### src/rtl/bcd_serial_adder_pkg.sv
// Shared constants and state encoding for the digit-serial BCD adder.
package bcd_serial_adder_pkg;
  localparam int DIGIT_W = 4;
  localparam int BCD_MAX = 9;
  localparam int BCD_ADJ = 6;

  typedef enum logic [1:0] {
    IDLE = 2'd0,
    ADD  = 2'd1,
    DONE = 2'd2
  } state_t;
endpackage

### src/rtl/bcd_digit_add.sv
// Combinational single-digit decimal add: a_d + b_d + c_in -> BCD digit and carry.
module bcd_digit_add
  import bcd_serial_adder_pkg::*;
(
  input  logic [3:0] a_d,
  input  logic [3:0] b_d,
  input  logic       c_in,
  output logic [3:0] s_d,
  output logic       c_out
);

  // Folds a binary digit sum back into BCD; non-BCD inputs keep only the low nibble.
  function automatic logic [4:0] bcd_adjust(input logic [5:0] t);
    logic [5:0] adj;
    adj = t + 6'(BCD_ADJ);
    if (t > 6'(BCD_MAX))
      return {1'b1, adj[3:0]};
    else
      return {1'b0, t[3:0]};
  endfunction

  logic [5:0] t;
  logic [4:0] res;

  always_comb begin
    t     = 6'(a_d) + 6'(b_d) + 6'(c_in);
    res   = bcd_adjust(t);
    s_d   = res[3:0];
    c_out = res[4];
  end

endmodule

### src/rtl/bcd_serial_adder.sv
// Multi-digit BCD adder: latches two packed operands on start, adds one digit per clock LSB first.
module bcd_serial_adder
  import bcd_serial_adder_pkg::*;
#(
  parameter int DIGITS = 4
) (
  input  logic                  clk,
  input  logic                  rst,
  input  logic                  start,
  input  logic [4*DIGITS-1:0]   a,
  input  logic [4*DIGITS-1:0]   b,
  input  logic                  cin,
  output logic                  busy,
  output logic                  done,
  output logic [4*DIGITS-1:0]   sum,
  output logic                  cout,
  output logic                  invalid
);

  localparam int W = DIGIT_W * DIGITS;

  state_t        state, state_nx;
  logic [W-1:0]  a_sh, b_sh, res;
  logic          carry;
  logic [3:0]    cnt;

  logic [3:0]    s_d;
  logic          c_out;
  logic [W+3:0]  res_cat;
  logic [W-1:0]  res_nx;
  logic          last;
  logic          bad_d;

  bcd_digit_add u_digit (
    .a_d   (a_sh[3:0]),
    .b_d   (b_sh[3:0]),
    .c_in  (carry),
    .s_d   (s_d),
    .c_out (c_out)
  );

  always_comb begin
    res_cat = {s_d, res};
    res_nx  = res_cat[W+3:4];
    last    = (cnt == 4'(DIGITS - 1));
    bad_d   = (a_sh[3:0] > 4'(BCD_MAX)) || (b_sh[3:0] > 4'(BCD_MAX));
  end

  always_comb begin
    state_nx = state;
    busy     = 1'b0;
    done     = 1'b0;
    case (state)
      IDLE: if (start) state_nx = ADD;
      ADD: begin
        busy = 1'b1;
        if (last) state_nx = DONE;
      end
      DONE: begin
        done     = 1'b1;
        state_nx = IDLE;
      end
      default: state_nx = IDLE;
    endcase
  end

  always_ff @(posedge clk) begin
    if (rst) begin
      state   <= IDLE;
      a_sh    <= '0;
      b_sh    <= '0;
      res     <= '0;
      carry   <= 1'b0;
      cnt     <= '0;
      sum     <= '0;
      cout    <= 1'b0;
      invalid <= 1'b0;
    end else begin
      state <= state_nx;
      case (state)
        IDLE: if (start) begin
          a_sh    <= a;
          b_sh    <= b;
          carry   <= cin;
          cnt     <= '0;
          invalid <= 1'b0;
        end
        ADD: begin
          a_sh    <= a_sh >> DIGIT_W;
          b_sh    <= b_sh >> DIGIT_W;
          res     <= res_nx;
          carry   <= c_out;
          cnt     <= cnt + 4'd1;
          invalid <= invalid | bad_d;
          if (last) begin
            sum  <= res_nx;
            cout <= c_out;
          end
        end
        default: ;
      endcase
    end
  end

endmodule

### config.mk
export PLATFORM = ihp-sg13g2
export DESIGN_NAME = bcd_serial_adder
export DESIGN_NICKNAME = d
export VERILOG_FILES = /design/src/rtl/bcd_serial_adder_pkg.sv /design/src/rtl/bcd_digit_add.sv /design/src/rtl/bcd_serial_adder.sv
export SDC_FILE = /design/constraint.sdc
export NUM_CORES = 1
export LEC_CHECK = 0
export ABC_AREA = 1
export BUFFER_PORTS_ARGS = -buffer_cell sg13g2_buf_2
export CAP_MARGIN = 10
export CORE_UTILIZATION = 30
export DETAILED_ROUTE_END_ITERATION = 10
export PLACE_DENSITY = 0.51
export REMOVE_ABC_BUFFERS = 1
export SLEW_MARGIN = 15
export SYNTH_ARGS = -nofsm -noshare
export SYNTH_HDL_FRONTEND = slang
export SYNTH_HIERARCHICAL = 1
export SYNTH_SLANG_ARGS = --single-unit
### constraint.sdc
create_clock -name clk -period 1.4 [get_ports clk]
set_input_delay 0.42 -clock clk [delete_from_list [all_inputs] [get_ports clk]]
set_output_delay 0.42 -clock clk [all_outputs]
set_load 0.02 [all_outputs]
==> results_dict.tcl, run 1 <==
set metrics [dict create \
    status "finished with violations" \
    failed_checks "fanout limit" \
    finalHoldViolCount 0 \
    core_um2 22100 \
    min_period_over_period 0.923 \
    yosys.area_share.simple 0.252 \
    cts_tree "built" \
    arrival_ns 0.87 \
    synth_compound_area_frac 0.123 \
    clkTransAtPathRegs_ns 0.03 \
    routed_wirelength_um 12300 \
    max_freq_mhz 774 \
    holdWs_ns 0.288 \
    wire_per_inst_um 19.6 \
    synthTopCellsByArea "dfrbpq_1 50%, nand2_1 9.0%, o21ai_1 8.9%" \
    tap_cells 0 \
    clock_path_buffers 2 \
    gr-total-overflow 0 \
    setup.worst_path.end_class "output port" \
    synth_area_um2 6760 \
    ant_nets 0 \
    die_height_um 185 \
    avgSynthCellArea_um2 14.9 \
    place_congestion 0.501 \
    critPathKind "reg2out" \
    synth_ff_type "dfrbpq_1" \
    io_pins 56 \
    leakage_nw 881 \
    cts_root_buffer "buf_8" \
    grt_pass1_wl_um 20300 \
    cap_violations 0 \
    ys.warnings.count 4 \
    track_usage 0.0528 \
    finClkSkew_ns 0.00706 \
    grt_pass1_vias 3334 \
    viasPerCell 4.87 \
    n_antenna_cell 0 \
    synthToLayoutAreaGrowth_pct 26.2 \
    numClockSinks 69 \
    cts_buffers 17 \
    synth_common_cells "84 x nand2_1, 69 x dfrbpq_1, 66 x o21ai_1" \
    die_area_um2 34300 \
    fin_nets 655 \
    synthMuxAreaShare 0 \
    drive_gt1_frac 0.167 \
    postCtsHoldBufs 0 \
    routed.top_layer "Metal4" \
    power.density_nw_per_um2 678 \
    total_power_mw 5.79 \
    io_buffers 55 \
    yosysTopAreaCellShare 0.500 \
    firstDrtPassIters 4 \
    synth_seq_cells 69 \
    drt-metal2-wl_um 6570 \
    vias 3061 \
    yosysSeqAreaShare 0.500 \
    drt-initial-drc-count 122 \
    insertion_delay_ns 0.29 \
    hpwl_um 9570 \
    syn_inst 455 \
    crit_fanout 8 \
    slew_headroom 0.919 \
    rsz0062_at_grt "false" \
    irDropWorstVdd_mv 11.6 \
    antenna_found_initial 0 \
    drv_fanout 1 \
    synth_area_leader_cell "dfrbpq_1" \
    slew_violations 0 \
    startpoint_type "flop" \
    synthXorXnorAreaFrac 0.0150 \
    wl_metal4_um 117 \
    h-tree-depth 4 \
    die_width_um 185 \
    required_ns 0.98 \
    wl_metal3_um 5620 \
    initial_core_util 0.306 \
    period_needed_ns 1.29 \
    num_rows 39 \
    synth_most_common_cell "nand2_1" \
    finalSetupViolCount 0 \
    hp-class "reg2reg" \
    r2r_setup_slack_ns 0.15 \
    synth_comb_area_leader "simple AND/OR/NAND/NOR gates" \
    worst-slew-pin-transition_ns 0.204 \
    drc_errors 0 \
    synth_cell_types 23 \
    grt_start_max_net_pins 17 \
]
-- cell families after synthesis --
group           Yosys count
buf+inv                  71
simple gates            215
other cells               1
compound gates           92
flops                    69
xor+xnor                  7
-- metrics by stage --
stage	TNS, ns	cell area, um2	instances	worst slack [ns]	utilization
after floorplan	-22.90	6810	497	-0.568	-
after global placement	0	7700	597	0.147	0.349
after detailed placement	0	7700	597	0.119	0.349
after CTS	0	8510	625	0.0769	0.385
after global routing	0	8530	628	0.0121	0.386
final	0	8530	628	0.108	0.386
-- worst paths after layout --
check,start,end,cells after the start
hold / removal,res[13],sum[9],2
setup / recovery,state[0],busy,3
hold reg to reg,res[13],sum[9],2
setup reg to reg,a_sh[0],res[14],15
-- registers in the layout (all words and copies together) (netlist names) --
name     flops
a_sh        16
b_sh        16
carry        1
cnt          4
cout         1
invalid      1
res         12
state        2
sum         16
-- layout make-up --
class / instances / area [um2]
Timing Repair Buffer: 103 / 907
Multi-Input combinational cell: 314 / 2640
Tie cell: 69 / 501
Inverter: 45 / 288
Clock buffer: 17 / 749
Sequential cell: 69 / 3380
Fill cell: 1461 / 13500
Clock inverter: 11 / 59.9
-- what timing repair did --
item / 4_1_cts / 5_1_grt
endpoints found under the setup margin: 0 / 2
setup buffers: 0 / 3
gates resized for setup: 0 / 1
-- worst max-delay path: stages (launching register included) --
cell	delay [ns]
dfrbpq_1	0.25
nand2_2	0.09
inv_2	0.11
buf_2	0.14
-- metal layers --
metal,GRT usage,vias to the layer above
Metal4,0,0
Metal3,0.0884,12
Metal5,0,-
Metal2,0.127,1283
Metal1,-,1766
-- where the power goes --
group          switching [mW]  total, mW  internal, mW
Sequential             0.0460       2.86          2.81
Clock                   0.713       2.44          1.73
Combinational           0.295      0.484         0.189
-- cell usage in the layout (no fill, tap or decap) --
cell	synthesis	layout
xnor2_1	3	3
inv_1	38	49
buf_4	7	2
o21ai_1	66	66
a21oi_1	26	26
buf_1	7	37
tiehi	1	69
buf_8	5	3
nand2_1	84	84
xor2_1	4	4
dfrbpq_2	0	1
nand2b_1	7	7
nand3_1	26	26
nand2_2	11	11
buf_16	3	16
nor2b_1	18	18
buf_2	4	62
inv_16	1	1
nor2_2	3	3
nor2_1	65	65
inv_2	5	5
or2_1	1	1
dfrbpq_1	69	68
inv_4	1	1
Power figures use the tool's default switching activity.
==> inputs of run 2 (changes only) <==
Settings changed: CORE_ASPECT_RATIO set to 1.2, CTS_CLUSTER_DIAMETER set to 120.
==> run 2 against run 1 <==
Compared with the run above:
- the flow still finishes with violations (fanout limit)
- first-iteration DRC count decreased by 4.1%
- design area about the same
- routed wire length increased by 1.4%
- worst setup slack improved by 0.0059 ns
- clock power about the same
- combinational power increased by 0.8%
- maximum frequency increased by 0.46%
- critical path depth increased by 1
- utilization decreased by 0.12 points
- critical path type unchanged
- largest power group unchanged
==> results_dict.tcl, run 2 (synthesized netlist as in run 1, its figures left out) <==
set metrics [dict create \
    crit_fanout 7 \
    cts_tree "built" \
    layout_common_cells "81 x nand2_1, 69 x tiehi, 66 x o21ai_1, 66 x dfrbpq_1, 65 x nor2_1" \
    path_delay_family "buffers and inverters" \
    drc_errors 0 \
    synthToLayoutAreaGrowth_pct 26.2 \
    cts_buffers 17 \
    worstReg2RegEnd "res[13]" \
    place_congestion 0.518 \
    hp-class "reg2reg" \
    gr-total-overflow 0 \
    holdPathEnd "sum[9]" \
    power.density_nw_per_um2 681 \
    cts_root_buffer "buf_8" \
    largest_registers "a_sh: 16 flops, b_sh: 16 flops, sum: 16 flops" \
    finClkSkew_ns 0.00691 \
    required_ns 0.98 \
    setup_slack_ns 0.114 \
    drt-metal2-wl_um 6720 \
    fin_cells 629 \
    failed_checks "fanout limit" \
    die_height_um 199 \
    seqCellArea_um2 3390 \
    antenna_found_initial 0 \
    numClockSinks 69 \
    clock_path_buffers 2 \
    slew_violations 0 \
    setup.worst_path.end_class "output port" \
    grt_pass1_vias 3337 \
    rr_worst_depth 11 \
    cap_violations 0 \
    status "finished with violations" \
    routed_wirelength_um 12500 \
    slew_headroom 0.928 \
    critPathKind "reg2out" \
    core_um2 22200 \
    io_pins 56 \
    die_area_um2 34300 \
    wl_metal4_um 69 \
    worst-slew-pin-transition_ns 0.180 \
    cp_common_cell "inv_2" \
    finalHoldViolCount 0 \
    clkTransAtPathRegs_ns 0.03 \
    num_rows 43 \
    firstDrtPassIters 4 \
    insertion_delay_ns 0.29 \
    irDropWorstVdd_mv 7.44 \
    layout.cells.most_common "nand2_1" \
    r2r_setup_slack_ns 0.12 \
    viasPerCell 4.88 \
    leakage_nw 883 \
    drv_fanout 1 \
    drt-initial-drc-count 117 \
    finalSetupViolCount 0 \
    arrival_ns 0.87 \
    track_usage 0.0519 \
    critPathBufInv 3 \
    period_needed_ns 1.29 \
    min_period_over_period 0.919 \
    multi_input_area_um2 2650 \
    hpwl_um 9470 \
    min_from "res[13]" \
    ant_nets 0 \
    io_buffers 55 \
    max_freq_mhz 777 \
    n_antenna_cell 0 \
    grt_pass1_wl_um 20100 \
    cp_slowest_stage_delay_ns 0.19 \
    grt_start_max_net_pins 17 \
    die_width_um 172 \
    r2r_start "carry" \
    startpoint_type "flop" \
    tap_cells 0 \
    hold_depth 2 \
    initial_core_util 0.305 \
    h-tree-depth 4 \
    fin_nets 656 \
    drive_gt1_frac 0.172 \
    dp_slack_ns 0.131 \
    vias 3069 \
    path_cells "inv_2 -> nand2_2 -> inv_2 -> buf_2" \
    wl_metal3_um 5690 \
    place_inst 596 \
    wire_per_inst_um 19.8 \
    crit_path_top_delay_cell "dfrbpq_1" \
    fillers 1489 \
]
## run 2: cell types whose count changed in the layout (fill, tap and decap cells not counted)
cell	previous run	this run
buf_1	37	40
nand2_1	84	81
nand2_2	11	14
dfrbpq_1	68	66
dfrbpq_2	1	3
buf_2	62	61
buf_8	3	2
## run 2: final cells by class
| cell class | count | area share |
|---|---|---|
| repair buffers | 104 | 0.105 |
| clock buffers | 17 | 0.0878 |
| inverters | 45 | 0.0338 |
| flip-flops and latches | 69 | 0.397 |
| tie cells | 69 | 0.0587 |
| multi-input cells | 314 | 0.311 |
| clock inverters | 11 | 0.00702 |
## run 2: metal layers
metal / track usage / up-vias / part of all wire
Metal5: 0 / - / 0
Metal4: 0 / 0 / 0.0055
Metal3: 0.0858 / 10 / 0.46
Metal2: 0.125 / 1294 / 0.54
Metal1: - / 1765 / -
## run 2: repair_timing
action | 4_1_cts | 5_1_grt
hold buffers | 0 | 0
endpoints found under the setup margin | 0 | 6
gates resized for setup | 0 | 6
setup buffers | 0 | 5
## run 2: power by group
part,internal (mW),switching (mW)
Clock,1.73,0.733
Sequential,2.81,0.0472
Combinational,0.189,0.299
## run 2: metrics by stage
stage | utilization | hold WS, ns | total power [mW] | cell area [um2] | TNS (ns)
CTS | 0.383 | 0.288 | 5.85 | 8480 | 0
global route | 0.385 | 0.289 | 6.04 | 8530 | -0.00418
floorplan | - | 0.269 | 3.19 | 6810 | -22.90
finish | 0.385 | 0.287 | 5.81 | 8530 | 0
detailed placement | 0.346 | 0.282 | 3.35 | 7670 | 0
global placement | 0.346 | 0.281 | 3.34 | 7670 | 0
## run 2: how the worst max path moves through the flow
stage / startpoint / to / slack, ns / cells after the start
floorplan: start / cnt[2] / -0.57 / 5
global placement: start / a_sh[15] / 0.16 / 6
detailed placement: carry / res[14] / 0.13 / 15
CTS: state[0] / busy / 0.02 / 3
global route: a_sh[0] / carry / -0.002 / 14
finish: state[1] / busy / 0.11 / 4
## run 2: worst register-to-register path: cells and delay by family (launching register included)
kind	cells	stage delay (ns)
XOR/XNOR	2	0.25
buffers and inverters	1	0.04
flip-flops	1	0.21
AND/OR/NAND/NOR	5	0.37
AO/OA/AOI/OAI	3	0.29
==> inputs of run 3 (changes only) <==
Settings changed: ABC_CLOCK_PERIOD_IN_PS set to 1470, SLEW_MARGIN 15 to unset.
Clock period 1.4 ns to 1.47 ns, I/O delays scaled along.
==> run 3 against run 2 <==
Compared with the run above:
- worst setup slack improved by 0.056 ns
- sequential power decreased by 5%
- clock power decreased by 5%
- power decreased by 5.6%
- routed wire length decreased by 1.6%
- final cell count decreased by 1.1%
- critical endpoint unchanged
- design area decreased by 1.1%
- the flow still finishes with violations (fanout limit)
- hold slack improved by 0.0022 ns
- critical path type unchanged
==> results_dict.tcl, run 3 (synthesized netlist as in run 1, its figures left out) <==
set metrics [dict create \
    io_pins 56 \
    finClkSkew_ns 0.00621 \
    irDropWorstVdd_mv 31.8 \
    drt-initial-drc-count 91 \
    cts_resized 0 \
    failed_checks "fanout limit" \
    post-cts-setup-buffers 0 \
    finalSetupViolCount 0 \
    design_area_um2 8440 \
    io_buffers 55 \
    fillers 1471 \
    grt_start_max_net_pins 17 \
    max_freq_mhz 769 \
    top_usage_layer "Metal2" \
    required_ns 1.03 \
    ant_nets 0 \
    multi_input_area_um2 2640 \
    vias 3083 \
    critPathKind "reg2out" \
    grt_pass1_vias 3225 \
    power_frac_comb 0.080 \
    setup.worst_path.end_class "output port" \
    swShare 0.182 \
    cts_root_buffer "buf_8" \
    sequentialPowerShare 0.496 \
    holdWs_ns 0.290 \
    drc_errors 0 \
    period_needed_ns 1.30 \
    power.density_nw_per_um2 650 \
    clkTransAtPathRegs_ns 0.03 \
    hpwl_um 9580 \
    metal4_usage 0 \
    crit_fanout 6 \
    wl_metal3_um 5700 \
    setup_slack_ns 0.170 \
    layout.cells.most_common "nand2_1" \
    hp-class "reg2reg" \
    numClockSinks 69 \
    leakage_nw 893 \
    place_congestion 0.518 \
    layout_common_cells "84 x nand2_1, 69 x dfrbpq_1, 69 x tiehi" \
    cts_buffers 17 \
    antenna_found_initial 0 \
    insertion_delay_ns 0.30 \
    drt-metal2-wl_um 6480 \
    die_area_um2 34300 \
    firstDrtPassIters 4 \
    slew_violations 0 \
    fin_nets 649 \
    num_rows 43 \
    fin_setup_tns_ns 0 \
    slew_headroom 0.912 \
    worst-slew-pin-transition_ns 0.219 \
    status "finished with violations" \
    grt_util_metal2 0.121 \
    cts_tree "built" \
    use_metal3 0.0850 \
    seqCellArea_um2 3380 \
    arrival_ns 0.86 \
    tap_cells 0 \
    die_height_um 199 \
    wl_metal4_um 93 \
    place_area_um2 7630 \
    h-tree-depth 4 \
    grt_pass1_wl_um 19500 \
    n_antenna_cell 0 \
    clkPwrFrac 0.424 \
    rsz0062_at_grt "false" \
    drv_fanout 1 \
    wire_per_inst_um 19.7 \
    initial_core_util 0.305 \
    postCtsHoldBufs 0 \
    routed_wirelength_um 12300 \
    largest_registers "a_sh: 16 flops, b_sh: 16 flops, sum: 16 flops" \
    clock_path_buffers 2 \
    finalHoldViolCount 0 \
    startpoint_type "flop" \
    die_width_um 172 \
    viasPerCell 4.96 \
    min_period_over_period 0.884 \
    synthToLayoutAreaGrowth_pct 24.9 \
    gr-total-overflow 0 \
    core_um2 22200 \
    cap_violations 0 \
    track_usage 0.0508 \
    drive_gt1_frac 0.159 \
    p_int_mw 4.49 \
    power_switching_mw 0.997 \
    utilization 0.381 \
    dp_slack_ns 0.113 \
]
run 3: changes by cell type in the layout (fill, tap and decap cells not counted), sizes merged:
cell	change
buf	-7
run 3: power groups by stage:
stage	clock [mW]	sequential [mW]	combinational, mW
6_report	2.33	2.72	0.438
2_1_floorplan	0	2.73	0.305
4_1_cts	2.37	2.72	0.444
3_3_place_gp	0	2.74	0.438
3_5_place_dp	0	2.74	0.442
5_1_grt	2.46	2.73	0.505
run 3: worst paths after layout:
path | from | end | slack, ns | cells after the start
setup / recovery | state[0] | busy | 0.17 | 3
hold / removal | res[4] | res[4] | 0.29 | 2
setup reg to reg | a_sh[0] | res[14] | 0.19 | 15
hold reg to reg | res[4] | res[4] | 0.29 | 2
run 3: cell type report:
type	instances	share of cell area
repair buffers	97	0.0972
flip-flops and latches	69	0.400
clock inverters	11	0.00709
multi-input cells	314	0.313
clock buffers	17	0.0888
tie cells	69	0.0593
inverters	45	0.0342
run 3: metrics by stage:
step,cells,total power [mW]
5_1_grt,622,5.69
3_3_place_gp,594,3.18
6_report,622,5.49
2_1_floorplan,497,3.04
4_1_cts,622,5.54
3_5_place_dp,594,3.19
run 3: worst max-delay path, stage by stage (launching register included):
cell and delay, ns:
dfrbpq_1 0.25, nand2_2 0.11, inv_2 0.09, buf_2 0.12
run 3: metal layers:
layer | vias to the layer above | part of all wire
Metal2 | 1312 | 0.53
Metal4 | 0 | 0.0076
Metal3 | 21 | 0.46
Metal1 | 1750 | -
Metal5 | - | 0
